File: src/rtl/key_event_encoder_if.sv
// Button-event bundle between the raw keypad and the mode controller.
// The master drives the clean events from the raw keys; the slave supplies the raw keys and consumes the events.
interface key_event_encoder_if;
  logic       raw_menu;
  logic [2:0] raw_speed;
  logic       raw_clean;
  logic       menu_btn;
  logic [2:0] speed_btn;
  logic       clean_btn;
  logic       conflict;
  logic       key_held;

  modport master (
    input  raw_menu, raw_speed, raw_clean,
    output menu_btn, speed_btn, clean_btn, conflict, key_held
  );

  modport slave (
    output raw_menu, raw_speed, raw_clean,
    input  menu_btn, speed_btn, clean_btn, conflict, key_held
  );
endinterface

File: src/rtl/key_event_encoder.sv
// Synchronises and debounces the range-hood buttons and turns each press into a legal one-cycle event.
// Channel order in the internal vectors: bit0 menu, bits1..3 speed gear 1..3, bit4 clean.
module key_event_encoder #(
  parameter int DEBOUNCE_CYCLES = 1000000
) (
  input  logic                 clk,
  input  logic                 reset,
  key_event_encoder_if.master  kif
);

  localparam int                NCH      = 5;
  localparam logic [19:0] CNT_LAST = 20'(DEBOUNCE_CYCLES - 1);

  logic [NCH-1:0] raw_vec;
  logic [NCH-1:0] sync0;
  logic [NCH-1:0] sync1;
  logic [NCH-1:0] stable;
  logic [NCH-1:0] stable_last;
  logic [19:0]    cnt [NCH];
  logic [NCH-1:0] press;

  logic       menu_nxt;
  logic [2:0] speed_nxt;
  logic       clean_nxt;
  logic       conflict_nxt;
  logic [2:0] sp_press;
  logic [2:0] sp_stable;

  assign raw_vec = {kif.raw_clean, kif.raw_speed, kif.raw_menu};

  always_ff @(posedge clk or posedge reset) begin
    if (reset) begin
      sync0       <= '0;
      sync1       <= '0;
      stable      <= '0;
      stable_last <= '0;
      for (int i = 0; i < NCH; i++) cnt[i] <= '0;
    end else begin
      sync0       <= raw_vec;
      sync1       <= sync0;
      stable_last <= stable;
      // A single matching cycle restarts the count, so only an unbroken run flips stable.
      for (int i = 0; i < NCH; i++) begin
        if (sync1[i] == stable[i]) begin
          cnt[i] <= '0;
        end else if (cnt[i] == CNT_LAST) begin
          stable[i] <= sync1[i];
          cnt[i]    <= '0;
        end else begin
          cnt[i] <= cnt[i] + 20'd1;
        end
      end
    end
  end

  assign press     = stable & ~stable_last;
  assign sp_press  = press[3:1];
  assign sp_stable = stable[3:1];

  always_comb begin
    menu_nxt     = press[0];
    speed_nxt    = 3'b000;
    clean_nxt    = 1'b0;
    conflict_nxt = 1'b0;
    if (sp_press != 3'b000) begin
      // Multiple gears at once, or a gear while another is held, are ambiguous and dropped.
      if ((sp_press & (sp_press - 3'd1)) != 3'b000) begin
        conflict_nxt = 1'b1;
      end else if ((sp_stable & ~sp_press) != 3'b000) begin
        conflict_nxt = 1'b1;
      end else begin
        speed_nxt = sp_press;
      end
      if (press[4]) conflict_nxt = 1'b1;
    end else if (press[4]) begin
      clean_nxt = 1'b1;
    end
  end

  always_ff @(posedge clk or posedge reset) begin
    if (reset) begin
      kif.menu_btn  <= 1'b0;
      kif.speed_btn <= 3'b000;
      kif.clean_btn <= 1'b0;
      kif.conflict  <= 1'b0;
      kif.key_held  <= 1'b0;
    end else begin
      kif.menu_btn  <= menu_nxt;
      kif.speed_btn <= speed_nxt;
      kif.clean_btn <= clean_nxt;
      kif.conflict  <= conflict_nxt;
      kif.key_held  <= |stable;
    end
  end

endmodule

File: src/flat_wrapper.sv
// flat-port wrapper written by rule: the top's interface ports become plain ports
module key_event_encoder_flat 
#(
  parameter int DEBOUNCE_CYCLES = 1000000
)
  (clk, reset, kif_raw_menu, kif_raw_speed, kif_raw_clean, kif_menu_btn, kif_speed_btn, kif_clean_btn, kif_conflict, kif_key_held);
  key_event_encoder_if kif_i ();
  input  logic clk;
  input  logic reset;
  input wire logic [$bits(kif_i.raw_menu)-1:0] kif_raw_menu;
  input wire logic [$bits(kif_i.raw_speed)-1:0] kif_raw_speed;
  input wire logic [$bits(kif_i.raw_clean)-1:0] kif_raw_clean;
  output wire logic [$bits(kif_i.menu_btn)-1:0] kif_menu_btn;
  output wire logic [$bits(kif_i.speed_btn)-1:0] kif_speed_btn;
  output wire logic [$bits(kif_i.clean_btn)-1:0] kif_clean_btn;
  output wire logic [$bits(kif_i.conflict)-1:0] kif_conflict;
  output wire logic [$bits(kif_i.key_held)-1:0] kif_key_held;
  assign kif_i.raw_menu = kif_raw_menu;
  assign kif_i.raw_speed = kif_raw_speed;
  assign kif_i.raw_clean = kif_raw_clean;
  assign kif_menu_btn = kif_i.menu_btn;
  assign kif_speed_btn = kif_i.speed_btn;
  assign kif_clean_btn = kif_i.clean_btn;
  assign kif_conflict = kif_i.conflict;
  assign kif_key_held = kif_i.key_held;
  key_event_encoder #(.DEBOUNCE_CYCLES(DEBOUNCE_CYCLES)) u_core (.clk(clk), .reset(reset), .kif(kif_i));
endmodule
File: config.mk
export PLATFORM = asap7
export DESIGN_NAME = key_event_encoder_flat
export DESIGN_NICKNAME = d
export VERILOG_FILES = /design/src/rtl/key_event_encoder_if.sv /design/src/rtl/key_event_encoder.sv /design/src/flat_wrapper.sv
export SDC_FILE = /design/constraint.sdc
export NUM_CORES = 1
export LEC_CHECK = 0
export ABC_AREA = 1
export BUFFER_PORTS_ARGS = -buffer_cell BUFx2_ASAP7_75t_R
export CAP_MARGIN = 30
export CORE_MARGIN = 1
export CORE_UTILIZATION = 62
export CORNER = TC
export DETAILED_ROUTE_END_ITERATION = 7
export GPL_ROUTABILITY_DRIVEN = 0
export GPL_TIMING_DRIVEN = 1
export PLACE_DENSITY_LB_ADDON = 0.25
export SLEW_MARGIN = 10
export SYNTH_ARGS = -nofsm -noshare
export SYNTH_HDL_FRONTEND = slang
export SYNTH_SLANG_ARGS = --single-unit
File: constraint.sdc
# times in ps, capacitances in fF
create_clock -name clk -period 1290 [get_ports clk]
set_clock_uncertainty 20 [all_clocks]
set_input_delay 258 -clock clk [delete_from_list [all_inputs] [get_ports clk]]
set_output_delay 258 -clock clk [all_outputs]
set_load 0.5 [all_outputs]
File: asap7_excerpts/config.mk
# Some lines of asap7/config.mk
# A value set with ?= is a default, which the design's own settings replace.
export DONT_USE_CELLS          = *x1p*_ASAP7* *xp*_ASAP7*
export DONT_USE_CELLS          += SDF* ICG*
export IO_PLACER_H             ?= M4
export IO_PLACER_V             ?= M5
export MIN_ROUTING_LAYER       ?= M2
export MIN_CLK_ROUTING_LAYER   ?= M4
export MAX_ROUTING_LAYER       ?= M7
File: asap7_excerpts/tech.lef
# Some lines of asap7/lef/asap7_tech_1x_201209.lef
LAYER M1
  TYPE ROUTING ;
  DIRECTION VERTICAL ;
  PITCH 0.036 ;
  WIDTH 0.018 ;
END M1
LAYER M2
  TYPE ROUTING ;
  DIRECTION HORIZONTAL ;
  WIDTH 0.018 ;
  PITCH 0.045 0.036 ;
END M2
LAYER M3
  TYPE ROUTING ;
  DIRECTION VERTICAL ;
  PITCH 0.036 ;
  WIDTH 0.018 ;
END M3
LAYER M4
  TYPE ROUTING ;
  DIRECTION HORIZONTAL ;
  PITCH 0.048 ;
  WIDTH 0.024 ;
END M4
LAYER M5
  TYPE ROUTING ;
  DIRECTION VERTICAL ;
  PITCH 0.048 ;
  WIDTH 0.024 ;
END M5
LAYER M6
  TYPE ROUTING ;
  DIRECTION HORIZONTAL ;
  PITCH 0.064 ;
  WIDTH 0.032 ;
END M6
LAYER M7
  TYPE ROUTING ;
  DIRECTION VERTICAL ;
  PITCH 0.064 ;
  WIDTH 0.032 ;
  TYPE ROUTING ;
  DIRECTION VERTICAL ;
END M7
# Some lines of asap7/lef/asap7sc7p5t_28_R_1x_220121a.lef
SITE asap7sc7p5t
  CLASS CORE ;
  SIZE 0.054 BY 0.270 ;
END asap7sc7p5t
File: asap7_excerpts/setRC.tcl
# Some lines of asap7/setRC.tcl
# Resistance in kohm and capacitance in fF, per um of wire. Final timing uses extracted values instead.
set_layer_rc -layer M2 -resistance 4.62311E-02 -capacitance 1.84542E-01
set_layer_rc -layer M3 -resistance 3.63251E-02 -capacitance 1.53955E-01
set_layer_rc -layer M4 -resistance 2.03083E-02 -capacitance 1.89434E-01
set_layer_rc -layer M5 -resistance 1.93005E-02 -capacitance 1.71593E-01
set_layer_rc -layer M6 -resistance 1.18619E-02 -capacitance 1.76146E-01
set_layer_rc -layer M7 -resistance 1.25311E-02 -capacitance 1.47030E-01
set_wire_rc -signal -resistance 3.23151E-02 -capacitance 1.73323E-01
set_wire_rc -clock -resistance 5.13971E-02 -capacitance 1.44549E-01
File: asap7_excerpts/cells.lib
/* Excerpt of the cell library that the flow read, with its values unchanged. Cells: for some kinds
   of gate, the type with the most instances after synthesis of run 1. Some cells of the worst setup
   path after layout of run 1 are included. Some of that path's arcs have their delay table, with
   only the index points near the path's slews and loads. Units and nominal conditions, the same in
   each file, are given once. Other cells, attributes and tables are omitted. */
/* asap7/lib/NLDM/asap7sc7p5t_INVBUF_RVT_TT_nldm_220122.lib.gz */
library (asap7sc7p5t_INVBUF_RVT_TT_nldm_211120) {
  delay_model : table_lookup;
  capacitive_load_unit (1,ff);
  leakage_power_unit : "1pW";
  time_unit : "1ps";
  voltage_unit : "1V";
  nom_temperature : 25;
  nom_voltage : 0.7;
  operating_conditions (PVT_0P7V_25C) {
    process : 1;
    temperature : 25;
    voltage : 0.7;
  }
  lu_table_template (delay_template_7x7_x1) {
    variable_1 : input_net_transition;
    variable_2 : total_output_net_capacitance;
  }
  cell (BUFx2_ASAP7_75t_R) {
    area : 0.0729;
    pin (Y) {
      direction : output;
      function : "A";
      timing () {
        related_pin : "A";
        timing_sense : positive_unate;
        timing_type : combinational;
        cell_rise (delay_template_7x7_x1) {
          index_1 ("10, 20");
          index_2 ("1.44, 2.88");
          values ( \
            "18.9382, 22.2233", \
            "22.2077, 25.515" \
          );
        }
      }
    }
    pin (A) {
      direction : input;
      capacitance : 0.534279;
      rise_capacitance : 0.534279;
      fall_capacitance : 0.53423;
    }
  }
  cell (INVx1_ASAP7_75t_R) {
    area : 0.04374;
    leakage_power () {
      value : 51.1588;
    }
    pin (Y) {
      direction : output;
      function : "!A";
      timing () {
        related_pin : "A";
        timing_sense : negative_unate;
        timing_type : combinational;
        cell_rise (delay_template_7x7_x1) {
          index_1 ("10, 20, 40");
          index_2 ("0.72, 1.44, 2.88");
          values ( \
            "8.69936, 11.6159, 17.3129", \
            "11.5932, 15.2686, 21.1646", \
            "15.6899, 20.6986, 28.2361" \
          );
        }
      }
    }
    pin (A) {
      direction : input;
      capacitance : 0.619928;
      rise_capacitance : 0.619928;
      fall_capacitance : 0.619647;
    }
  }
}
/* asap7/lib/NLDM/asap7sc7p5t_SEQ_RVT_TT_nldm_220123.lib */
library (asap7sc7p5t_SEQ_RVT_TT_nldm_220123) {
  lu_table_template (delay_template_7x7) {
    variable_1 : input_net_transition;
    variable_2 : total_output_net_capacitance;
  }
  cell (DFFASRHQNx1_ASAP7_75t_R) {
    area : 0.37908;
    leakage_power () {
      value : 288.555;
    }
    pin (QN) {
      direction : output;
      function : "IQN";
      timing () {
        related_pin : "CLK";
        timing_sense : non_unate;
        timing_type : rising_edge;
        cell_fall (delay_template_7x7) {
          index_1 ("10, 20");
          index_2 ("0.72, 1.44, 2.88");
          values ( \
            "54.0278, 59.8579, 68.9454", \
            "57.3852, 63.2169, 72.3062" \
          );
        }
      }
    }
    pin (CLK) {
      direction : input;
      capacitance : 0.462899;
      rise_capacitance : 0.462899;
      fall_capacitance : 0.461096;
    }
    pin (D) {
      direction : input;
      capacitance : 0.561679;
      rise_capacitance : 0.561679;
      fall_capacitance : 0.558755;
    }
    pin (RESETN) {
      direction : input;
      capacitance : 0.73979;
      rise_capacitance : 0.73979;
      fall_capacitance : 0.737324;
    }
    pin (SETN) {
      direction : input;
      capacitance : 1.07945;
      rise_capacitance : 1.07724;
      fall_capacitance : 1.07945;
    }
    ff (IQN,IQNN) {
      clear : "!SETN";
      clocked_on : "CLK";
      next_state : "!D";
      preset : "!RESETN";
    }
  }
}
/* asap7/lib/NLDM/asap7sc7p5t_SIMPLE_RVT_TT_nldm_211120.lib.gz */
library (asap7sc7p5t_SIMPLE_RVT_TT_nldm_211120) {
  cell (NOR2x1_ASAP7_75t_R) {
    area : 0.08748;
    leakage_power () {
      value : 82.0628;
    }
    pin (Y) {
      direction : output;
      function : "(!A * !B)";
    }
    pin (A) {
      direction : input;
      capacitance : 1.00136;
      rise_capacitance : 0.963743;
      fall_capacitance : 1.00136;
    }
    pin (B) {
      direction : input;
      capacitance : 1.01718;
      rise_capacitance : 1.01718;
      fall_capacitance : 1.01471;
    }
  }
}
# Word-level counts from Yosys, hierarchy flattened
# Index checks and enable logic that the tools add are counted.
totals:
  ff_bits: 127
  in_bits: 7
  out_inout_bits: 7
  wordCells: 72
classes:
  n_addsub: 6
  eq_ne: 10
  n_mux: 19
  bitwise_logic: 10
  reduce_logical: 9
ops:
  columns: ["operator", "count"]
  rows:
  - ["20-bit two-way mux", 10]
  - ["20-bit by 1-bit adder with 20-bit output (second input constant)", 5]
  - ["20-bit == test (second input constant)", 5]
  - ["2-bit AND reduction", 5]
  - ["3-bit two-way mux", 3]
  - ["3-bit nonzero test", 3]
  - ["3-bit AND", 2]
  - ["1-bit two-way mux", 6]
  - ["5-bit AND", 1]
  - ["1-bit == test", 5]
  - ["1-bit NOT", 5]
  - ["5-bit NOT", 1]
  - ["5-bit OR reduction", 1]
  - ["3-bit NOT", 1]
  - ["3-bit by 1-bit subtractor with 3-bit output (second input constant)", 1]

# Depth between registers and ports, before layout
# Gate-level depths: netlist of run 1.
logic_depth:
  word_depth: 9
  mapped_depth: 8
  mapped_depth_nobuf: 8

# Worst setup path before layout of run 1
# OpenSTA, ideal clock, no wires.
synth_path:
  path_kind: "reg-to-output"
  startpoint: "reg u_core.kif.clean_btn (netlist name)"
  endpoint: "out kif_clean_btn"
  arrival_ps: 60.3
  required_time_ps: 1012.0
  path_slack_ps: 951.7
  path_stages_with_launch: 2
  n_path_buf: 0
  path_cell_list: "DFFASRHQNx1 > INVx1"
synth_lines:
  columns: ["element", "line", "text"]
  rows:
  - ["to (decl)", "flat_wrapper.sv:15", "output wire logic [$bits(kif_i.clean_btn)-1:0] kif_clean_btn;"]
# No word-level cell between the ends.

# Worst setup path in the final report of run 1
layout_path:
  startpoint: "reg u_core.kif.menu_btn (netlist name)"
  endpoint: "out kif_menu_btn"
layout_lines:
  columns: ["element", "line", "text"]
  rows:
  - ["to (decl)", "flat_wrapper.sv:13", "output wire logic [$bits(kif_i.menu_btn)-1:0] kif_menu_btn;"]
# No word-level cell between the ends.

# The excerpt's cells in the synthesized netlist of run 1
synth_cells_by_type:
  columns: ["cell", "count", "total_area_um2"]
  rows:
  - ["NOR2x1", 137, 11.985]
  - ["DFFASRHQNx1", 127, 48.143]
  - ["INVx1", 110, 4.811]
  - ["BUFx2", 3, 0.219]
  - ["types not in the excerpt (25)", 378, 39.862]
  - ["all cells", 755, 105.020]

# Cell delays on the worst setup path of the routed design of run 1
# With extracted wires. A load is pins plus wire; the timer also models wire resistance, so a delay can differ from the table's value at that load.
layout_path_start:
  path_kind: "reg-to-output"
  launch_clk_at_ps: 84.4
layout_path_arcs:
  columns: ["cell", "arc", "edges", "wire_delay_in_ps", "in_slew_ps", "load_fF", "arc_delay_ps"]
  rows:
  - ["DFFASRHQNx1", "CLK to QN", "rise to fall", 0.0, 14.4, 0.69, 55.3]
  - ["INVx1", "A to Y", "fall to rise", 0.1, 20.5, 0.56, 10.9]
  - ["BUFx2", "A to Y", "rise to rise", 0.0, 11.3, 0.73, 17.7]
layout_path_end:
  arrival_ps: 168.4
  required_time_ps: 1012.0
  path_slack_ps: 843.6

==> results of run 1 <==
## registers in the layout, indices dropped and copies added, names as in the netlist
signal / cells
u_core.cnt: 100
u_core.stable: 5
u_core.stable_last: 5
u_core.sync0: 5
u_core.sync1: 5
u_core.kif.speed_btn: 3
u_core.kif.clean_btn: 1
u_core.kif.conflict: 1
u_core.kif.key_held: 1
u_core.kif.menu_btn: 1
## logic make-up after synthesis
logic type             after synthesis  share of synthesized area [%]
XOR/XNOR                            14                           2.14
AO/OA/AOI/OAI                       93                           9.54
buffers and inverters              125                           5.59
AND/OR/NAND/NOR                    395                           36.8
other                                1                         0.0416
flip-flops                         127                           45.8
## per-layer routing
metal	global-route usage [%]	part of all wire (%)
M7	0	0
M3	19.1	54
M4	2.52	6.6
M2	20.1	38
M6	0	0
M5	1.92	1.2
## area by class of cell
class | count | area, µm²
multi-input cells | 502 | 51.0
clock inverters | 1 | 0.0729
tie cells | 127 | 5.55
well taps | 94 | 2.74
repair buffers | 15 | 1.47
fillers | 784 | 44.7
clock buffers | 30 | 5.51
inverters | 118 | 5.34
flip-flops and latches | 127 | 48.1
## critical path, cell delays in order (launching register included)
cell	delay [ps]
DFFASRHQNx1_ASAP7_75t_R	55
INVx1_ASAP7_75t_R	11
BUFx2_ASAP7_75t_R	18
## worst paths after layout
path                                          startpoint                            end  slack (ps)
setup / recovery           u_core.kif.menu_btn$_DFF_PP0_                   kif_menu_btn         844
hold / removal                 u_core.sync0[0]$_DFF_PP0_      u_core.sync1[0]$_DFF_PP0_          25
setup reg to reg                u_core.cnt[45]$_DFF_PP0_       u_core.cnt[54]$_DFF_PP0_         998
hold reg to reg                u_core.sync0[0]$_DFF_PP0_      u_core.sync1[0]$_DFF_PP0_          25
max in group asynchronous                          reset       u_core.cnt[56]$_DFF_PP0_         872
min in group asynchronous                          reset  u_core.kif.menu_btn$_DFF_PP0_         180
## synthesized netlist by cell type (7+ instances only)
library cell / count
AND2x2_ASAP7_75t_R: 36
NOR3x1_ASAP7_75t_R: 7
NAND2x2_ASAP7_75t_R: 12
DFFASRHQNx1_ASAP7_75t_R: 127
OAI21x1_ASAP7_75t_R: 19
NAND2x1_ASAP7_75t_R: 103
AND3x1_ASAP7_75t_R: 55
XNOR2x2_ASAP7_75t_R: 7
NOR2x2_ASAP7_75t_R: 14
NOR2x1_ASAP7_75t_R: 137
AO21x1_ASAP7_75t_R: 19
XOR2x2_ASAP7_75t_R: 7
AOI21x1_ASAP7_75t_R: 35
INVx1_ASAP7_75t_R: 110
OA21x2_ASAP7_75t_R: 19
NAND3x1_ASAP7_75t_R: 16
## cells in the final DEF, fill, tap and decap left out, drive strengths merged
cell and n:
AND2 36, AND3 55, AND4 5, AO21 19, AOI21 35, BUF 45
DFFASRHQN 127, INV 119, NAND2 115, NAND3 20, NOR2 151, NOR3 7
OA21 19, OA211 1, OAI21 19, OR2 2, OR3 2, OR4 1
OR5 1, TIEHI 127, XNOR2 7, XOR2 7
## per-stage QoR
stage / area [µm²] / power [mW] / hold slack (ps) / utilization [%] / instances
global placement: 114 / 0.0830 / 27.9 / 69.2 / 982
floorplan: 111 / 0.0817 / 26.6 / - / 881
finish: 120 / 0.213 / 24.5 / 72.8 / 1014
global route: 120 / 0.219 / 26.9 / 72.8 / 1014
detailed placement: 114 / 0.0837 / 28.4 / 69.4 / 983
CTS: 120 / 0.213 / 24.9 / 72.8 / 1014
## power by group
group          leakage (nW)  switching (mW)  total [mW]  internal, mW
clock network          8.11          0.0443       0.130        0.0861
registers              18.4         0.00147      0.0701        0.0686
logic                  51.6         0.00915      0.0122       0.00304
total                  78.1          0.0549       0.213         0.158
==> flow_metrics.py, run 1 <==
metrics = {
    "sta": {
        "timing_hold_violations_final": 0,
        "max_freq_mhz": 2240,
        "rsz0062_at_grt": "false",
        "setup-tns-final_ps": 0,
        "finalSetupViolations": 0,
        "worst-slew-pin-transition_ps": 158,
        "final_min_period_over_clock_period_pct": 34.6,
        "timing.final.ws_setup_ps": 844,
        "tightest_slew_margin_relative_to_the_limit_pct": 50.5,
        "timing_max_transition_violations_final": 0,
        "finalCriticalPeriod_ps": 446,
    },
    "clocking": {
        "cts_root_buffer": "BUFx4_ASAP7_75t_R",
        "cts_tree": "done",
        "clkLatencyLatePin_ps": 83,
        "cts.sink_count": 127,
        "cts_inserted_buffers": 17,
        "cts_hold_buf": 0,
        "post-cts-setup-buffers": 0,
        "ctsResizeCount": 0,
        "clock_tree.buffer_depth": 2,
        "htree_levels": 4,
        "path_clk_slew_ps": 14,
    },
    "logic_synthesis": {
        "synth-main-ff-cell": "DFFASRHQNx1_ASAP7_75t_R",
        "synth_top_area_share_pct": 45.8,
        "synth_top_cells_by_area": "DFFASRHQNx1_ASAP7_75t_R, NOR2x1_ASAP7_75t_R, NAND2x1_ASAP7_75t_R",
        "ys_seq_area_share_pct": 45.8,
        "synthesis.area_um2": 105,
        "async_reset_ff_share_pct": 100,
        "unique_cell_type_count_in_the_yosys_netlist": 29,
        "syn_area_per_cell_um2": 0.139,
        "syn_inst": 755,
        "ys_seq_elements": 127,
        "synth_warnings": 1,
        "cell_accounting_for_the_most_synthesized_area": "DFFASRHQNx1_ASAP7_75t_R",
    },
    "pwr": {
        "pwr_density_cell_nw_per_um2": 1780,
        "worst_ir_drop_vdd_uv": 916,
        "leakage_nw": 78.1,
    },
    "grt": {
        "grt_pass1_wl_um": 2710,
        "maximum_number_of_pins_on_one_net_before_global_route_repair": 50,
        "gr-total-overflow": 0,
        "grtUsageTotal_pct": 8.94,
        "vias_in_the_first_global_route": 6199,
    },
    "setup_path": {
        "worstRegToRegCells": 8,
        "cp.required_ps": 1012,
        "cp-start-kind": "flop",
        "crit_path_max_fanout": 1,
        "category_of_the_worst_setup_path_capture_point": "primary output",
        "crit_type": "flop to primary output",
        "cp.arrival_ps": 168,
    },
    "floorplanning": {
        "core_rows": 47,
        "die_w_um": 15.0,
        "die_y_um": 15.0,
        "floorplan.die_area_um2": 225,
        "initial_core_util_pct": 63.9,
        "design.portCount": 14,
        "floorplan.core_area_um2": 164,
    },
    "place": {
        "preCtsSetupSlack_ps": 794,
        "detailedPlacementHpwl_um": 1150,
        "input_output_buffers": 13,
    },
    "detailed_routing": {
        "drcViolationCount": 0,
        "routed-wl-m4_um": 102,
        "drt_iter0_drc": 144,
        "wl_m3_um": 837,
        "totalWireLength_um": 1540,
        "postRouteAntennaNets": 0,
        "route.detailed.vias_per_inst": 6.28,
        "route.vias.total": 6369,
        "wl_per_cell_um": 1.52,
        "drt-pass1-iter-count": 4,
        "route.layer.m2.wl_um": 581,
    },
    "layout": {
        "insertedDiodeCount": 0,
        "layout_cell_share_with_drive_strength_beyond_1_pct": 17.2,
        "final_nets": 915,
        "syn_to_final_growth_pct": 14.1,
    },
    "run": {
        "max-cap-violations": 0,
    },
    "worst_hold_path": {
        "holdCritPathClass": "flop to flop",
        "whs_path_depth": 1,
    },
    "status": {
        "outcome": "completed",
    },
}
(Power assumes the default switching activity.)
==> run 2: changes to the inputs <==
==> constraint.sdc (replaced) <==
# times in ps, capacitances in fF
create_clock -name clk -period 436 [get_ports clk]
set_clock_uncertainty 20 [all_clocks]
set_input_delay 87.2 -clock clk [delete_from_list [all_inputs] [get_ports clk]]
set_output_delay 87.2 -clock clk [all_outputs]
set_load 0.5 [all_outputs]
==> flow_metrics.py, run 2 (synthesis gave the netlist of run 1 again) <==
metrics = {
    "detailed_routing": {
        "postRouteAntennaNets": 0,
        "wl_m3_um": 860,
        "route.layer.m2.wl_um": 579,
        "route.vias.total": 6444,
        "route.detailed.vias_per_inst": 6.29,
        "drt_iter0_drc": 129,
        "wl_per_cell_um": 1.54,
        "totalWireLength_um": 1580,
        "drcViolationCount": 0,
        "drt-pass1-iter-count": 4,
        "routed-wl-m4_um": 118,
    },
    "floorplanning": {
        "die_y_um": 15.0,
        "die_w_um": 15.0,
        "initial_core_util_pct": 63.9,
        "design.portCount": 14,
        "floorplan.core_area_um2": 164,
        "core_rows": 47,
        "floorplan.die_area_um2": 225,
    },
    "place": {
        "detailedPlacementHpwl_um": 1180,
        "input_output_buffers": 13,
        "preCtsSetupSlack_ps": 153,
    },
    "clocking": {
        "cts_tree": "done",
        "cts.sink_count": 127,
        "cts_root_buffer": "BUFx4_ASAP7_75t_R",
        "htree_levels": 4,
        "path_clk_slew_ps": 15,
        "clkLatencyLatePin_ps": 84,
        "post-cts-setup-buffers": 0,
        "clock_tree.buffer_depth": 2,
        "cts_inserted_buffers": 17,
    },
    "sta": {
        "final_min_period_over_clock_period_pct": 65.8,
        "setup-tns-final_ps": 0,
        "worst-slew-pin-transition_ps": 143,
        "rsz0062_at_grt": "false",
        "max_freq_mhz": 3490,
        "finalCriticalPeriod_ps": 287,
        "final.hold.worst_slack_ps": 8.45,
        "timing_max_transition_violations_final": 0,
        "tightest_slew_margin_relative_to_the_limit_pct": 55.5,
        "finalSetupViolations": 0,
        "timing_hold_violations_final": 0,
        "timing.final.ws_setup_ps": 149,
    },
    "layout": {
        "final_nets": 925,
        "largest_register_ffs": 100,
        "commonest_non_fill_non_tap_cell_in_the_layout": "NOR2x1_ASAP7_75t_R",
        "registers.top_by_ff_count": "u_core.cnt",
        "syn_to_final_growth_pct": 14.8,
        "layout.filler_cells": 786,
        "layout_common_cells": "NOR2x1_ASAP7_75t_R, DFFASRHQNx1_ASAP7_75t_R, TIEHIx1_ASAP7_75t_R",
        "multi_input_area_um2": 51.0,
        "layout_cell_share_with_drive_strength_beyond_1_pct": 18.1,
        "insertedDiodeCount": 0,
        "final_util_pct": 73.3,
        "final-seq-area_um2": 48.1,
    },
    "status": {
        "outcome": "completed",
    },
    "setup_path": {
        "cp-start-kind": "flop",
        "critical_path.cell_chain": "NOR2x1, NAND2x1, NOR2x2, NAND2x2, NOR2x2, NAND2x2, NAND2x2, NOR2x2",
        "max_stage_delay_on_crit_path_ps": 74,
        "category_of_the_worst_setup_path_capture_point": "flop",
        "crit_type": "flop to flop",
        "crit_path_top_delay_cell": "DFFASRHQNx1_ASAP7_75t_R",
        "cp.arrival_ps": 330,
        "crit_path_max_fanout": 4,
        "cp.required_ps": 479,
    },
    "pwr": {
        "share_clk_of_total_power_pct": 62.2,
        "pwr_density_cell_nw_per_um2": 5350,
        "power.share.switching_pct": 25.3,
        "worst_ir_drop_vdd_uv": 3000,
        "power.switching_uw": 163,
        "leakage_nw": 78.8,
        "internal_power_uw": 481,
        "power.share.sequential_pct": 32.1,
        "comb_power_share_pct": 5.7,
    },
    "run": {
        "max-cap-violations": 0,
    },
    "grt": {
        "maximum_number_of_pins_on_one_net_before_global_route_repair": 46,
        "grt_pass1_wl_um": 2780,
        "vias_in_the_first_global_route": 6291,
        "grtUsageTotal_pct": 9.18,
        "gr-total-overflow": 0,
    },
    "worst_hold_path": {
        "holdCritPathClass": "input port to asynchronous set/reset pin",
    },
}
## run 2: cell count changes in the layout (fill, tap and decap cells not counted)
cell	previous run	this run
BUFx2_ASAP7_75t_R	16	25
BUFx6f_ASAP7_75t_R	0	2
BUFx10_ASAP7_75t_R	22	23
BUFx24_ASAP7_75t_R	1	0
BUFx3_ASAP7_75t_R	1	0
BUFx8_ASAP7_75t_R	4	5
INVx3_ASAP7_75t_R	4	3
## run 2: per-layer routing
layer / global-route usage, % / vias to the layer above / share of wire, %
M3: 19.7 / 284 / 54
M6: 0 / 0 / 0
M1: - / 2538 / -
M7: 0 / - / 0
M4: 2.89 / 22 / 7.5
M5: 2.04 / 0 / 1.4
M2: 20.2 / 3600 / 37
## run 2: final cells by class
class | count | area share (%)
Multi-Input combinational cell | 502 | 42.3
Inverter | 118 | 4.43
Tap cell | 94 | 2.27
Timing Repair Buffer | 25 | 1.63
Clock buffer | 31 | 4.83
Sequential cell | 127 | 39.9
Tie cell | 127 | 4.61
## run 2: power by group through the flow
| stage | registers, mW | logic (mW) | clock network (mW) |
|---|---|---|---|
| 4_1_cts | 0.207 | 0.0359 | 0.404 |
| 5_1_grt | 0.207 | 0.0394 | 0.416 |
| 3_5_place_dp | 0.212 | 0.0348 | 0 |
| 2_1_floorplan | 0.211 | 0.0302 | 0 |
| 6_report | 0.207 | 0.0367 | 0.401 |
| 3_3_place_gp | 0.212 | 0.0344 | 0 |
## run 2: timing repair
item / CTS / global route
hold buffers: 7 / 3
gates resized for setup: 0 / 0
hold endpoints to repair: 5 / 3
## run 2: worst max-delay path: cells and delay by family (launching register included)
kind	cells	cell delay [ps]
and+or+nand+nor	8	169
DFF	1	74
## run 2: per-stage QoR
stage               std cells  cell area, µm²  total power [mW]
floorplan                 881             111             0.242
global placement          983             114             0.246
detailed placement        983             114             0.247
CTS                      1021             120             0.648
global route             1024             121             0.663
finish                   1024             121             0.645
## run 2: path summary, 6_finish.rpt
path / cells after the start / slack (ps) / endpoint / start
setup / recovery: 8 / 149 / u_core.cnt[54]$_DFF_PP0_ / u_core.cnt[49]$_DFF_PP0_
hold / removal: 2 / 8 / u_core.cnt[97]$_DFF_PP0_ / reset
setup reg to reg: 8 / 149 / u_core.cnt[54]$_DFF_PP0_ / u_core.cnt[49]$_DFF_PP0_
hold reg to reg: 1 / 23 / u_core.sync1[1]$_DFF_PP0_ / u_core.sync0[1]$_DFF_PP0_
max in group asynchronous: 3 / 272 / u_core.sync0[2]$_DFF_PP0_ / reset
min in group clk: 3 / 19 / u_core.sync0[3]$_DFF_PP0_ / kif_raw_speed[2]
==> run 3: changes to the inputs <==
==> constraint.sdc (replaced) <==
# times in ps, capacitances in fF
create_clock -name clk -period 300 [get_ports clk]
set_clock_uncertainty 20 [all_clocks]
set_input_delay 60 -clock clk [delete_from_list [all_inputs] [get_ports clk]]
set_output_delay 60 -clock clk [all_outputs]
set_load 0.5 [all_outputs]
==> flow_metrics.py, run 3 (synthesis gave the netlist of run 1 again) <==
metrics = {
    "status": {
        "outcome": "completed",
    },
    "worst_hold_path": {
        "holdCritPathClass": "input port to flop",
    },
    "place": {
        "detailedPlacementHpwl_um": 1200,
        "input_output_buffers": 13,
        "dp.cells": 998,
    },
    "sta": {
        "finalSetupViolations": 0,
        "setup-tns-final_ps": 0,
        "final_min_period_over_clock_period_pct": 94.7,
        "worst-slew-pin-transition_ps": 94.5,
        "tightest_slew_margin_relative_to_the_limit_pct": 70.5,
        "rsz0062_at_grt": "false",
        "timing_max_transition_violations_final": 0,
        "final.hold.worst_slack_ps": 9.05,
        "finalCriticalPeriod_ps": 284,
        "timing_hold_violations_final": 0,
        "max_freq_mhz": 3520,
    },
    "layout": {
        "multi_input_area_um2": 51.0,
        "layout_cell_share_with_drive_strength_beyond_1_pct": 20.0,
        "stdcell_count": 1046,
        "commonest_non_fill_non_tap_cell_in_the_layout": "NOR2x1_ASAP7_75t_R",
        "insertedDiodeCount": 0,
        "final-seq-area_um2": 48.1,
        "final_util_pct": 74.2,
        "registers.top_by_ff_count": "u_core.cnt",
        "layout.filler_cells": 767,
        "largest_register_ffs": 100,
        "layout_common_cells": "NOR2x1_ASAP7_75t_R, DFFASRHQNx1_ASAP7_75t_R, TIEHIx1_ASAP7_75t_R",
        "final_nets": 947,
        "syn_to_final_growth_pct": 16.2,
    },
    "detailed_routing": {
        "wl_per_cell_um": 1.51,
        "drt-pass1-iter-count": 4,
        "postRouteAntennaNets": 0,
        "route.detailed.vias_per_inst": 6.36,
        "totalWireLength_um": 1580,
        "drt_iter0_drc": 108,
        "drcViolationCount": 0,
        "route.vias.total": 6649,
    },
    "grt": {
        "grtUsageTotal_pct": 9.04,
        "vias_in_the_first_global_route": 6273,
        "grt_pass1_wl_um": 2770,
        "maximum_number_of_pins_on_one_net_before_global_route_repair": 46,
        "gr-total-overflow": 0,
    },
    "clocking": {
        "cts_root_buffer": "BUFx4_ASAP7_75t_R",
        "clock_tree.buffer_depth": 2,
        "cts_tree": "done",
        "cts.sink_count": 127,
        "ctsResizeCount": 0,
        "htree_levels": 4,
        "path_clk_slew_ps": 15,
        "clkLatencyLatePin_ps": 83,
        "cts_inserted_buffers": 17,
    },
    "setup_path": {
        "category_of_the_worst_setup_path_capture_point": "flop",
        "max_stage_delay_on_crit_path_ps": 72,
        "crit_path_top_delay_cell": "DFFASRHQNx1_ASAP7_75t_R",
        "cp.required_ps": 343,
        "critical_path.n_buffers_inverters": 0,
        "cell_type_group_with_the_largest_total_delay_on_the_critical_path": "simple AND/OR/NAND/NOR gates",
        "cp.arrival_ps": 327,
        "critical_path.cell_chain": "NOR2x2, NAND2x2, NOR2x2, NAND2x2, NOR2x2, NAND2x2, NAND2x2, NOR2x2",
        "crit_path_max_fanout": 6,
        "cp-start-kind": "flop",
        "crit_type": "flop to flop",
    },
    "floorplanning": {
        "die_w_um": 15.0,
        "floorplan.die_area_um2": 225,
        "design.portCount": 14,
        "die_y_um": 15.0,
        "initial_core_util_pct": 63.9,
        "core_rows": 47,
        "floorplan.core_area_um2": 164,
    },
    "pwr": {
        "share_clk_of_total_power_pct": 60.5,
        "leakage_nw": 81.7,
        "power.share.switching_pct": 26.3,
        "internal_power_uw": 665,
        "worst_ir_drop_vdd_uv": 3770,
        "pwr_density_cell_nw_per_um2": 7400,
        "power.share.sequential_pct": 33.4,
        "overall_power_consumption_uw": 903,
        "power.switching_uw": 237,
        "comb_power_share_pct": 6.2,
    },
    "run": {
        "max-cap-violations": 0,
    },
}
-- run 3: cell count changes in the layout (fill, tap and decap cells not counted), sizes merged --
cell / before / now
BUF: 56 / 76
INV: 118 / 120
-- run 3: power by group through the flow --
stage	clock network [mW]	registers, mW	logic [mW]
2_1_floorplan	0	0.307	0.0438
3_3_place_gp	0	0.307	0.0505
3_5_place_dp	0	0.308	0.0512
4_1_cts	0.551	0.301	0.0550
5_1_grt	0.568	0.301	0.0595
6_report	0.546	0.301	0.0557
-- run 3: worst min-delay path, delay by kind of cell --
| family | cells | cell delay, ps |
|---|---|---|
| buffers and inverters | 4 | 66 |
-- run 3: final cells by class --
type                       count  share of cell area [%]
multi-input combinational    502                    41.8
clock buffer                  29                    4.33
timing repair buffer          47                    3.15
clock inverter                 2                   0.120
inverter                     118                    4.37
sequential                   127                    39.5
tap                           94                    2.25
tie                          127                    4.55
-- run 3: worst paths after layout --
check	slack [ps]	endpoint	depth (start not counted)	startpoint
max in group asynchronous	145	u_core.cnt[8]$_DFF_PP0_	5	reset
worst max register to register	16	u_core.cnt[54]$_DFF_PP0_	8	u_core.cnt[40]$_DFF_PP0_
worst min-delay path	9	u_core.sync0[2]$_DFF_PP0_	4	kif_raw_speed[1]
worst min register to register	25	u_core.sync1[1]$_DFF_PP0_	1	u_core.sync0[1]$_DFF_PP0_
min in group asynchronous	11	u_core.cnt[97]$_DFF_PP0_	4	reset
worst max-delay path	16	u_core.cnt[54]$_DFF_PP0_	8	u_core.cnt[40]$_DFF_PP0_
-- run 3: through the flow --
stage	area (µm²)	setup WS [ps]
floorplan	111	31.3
global placement	115	27.8
detailed placement	115	21.7
CTS	122	16.3
global route	122	6.88
finish	122	15.8
-- run 3: per-layer routing --
| metal | vias to the layer above | part of all wire (%) | routed length (µm) | GRT usage (%) |
|---|---|---|---|---|
| M1 | 2581 | - | - | - |
| M2 | 3757 | 38 | 603 | 20.6 |
| M3 | 287 | 54 | 847 | 19.3 |
| M4 | 24 | 6.8 | 108 | 2.52 |
| M5 | 0 | 1.3 | 20 | 1.79 |
| M6 | 0 | 0 | 0 | 0 |
| M7 | - | 0 | 0 | 0 |
-- run 3: timing repair --
item / CTS / global route
setup buffers: 0 / 0
hold endpoints to repair: 33 / 0
hold buffers: 17 / 0
setup endpoints to repair: 0 / 0
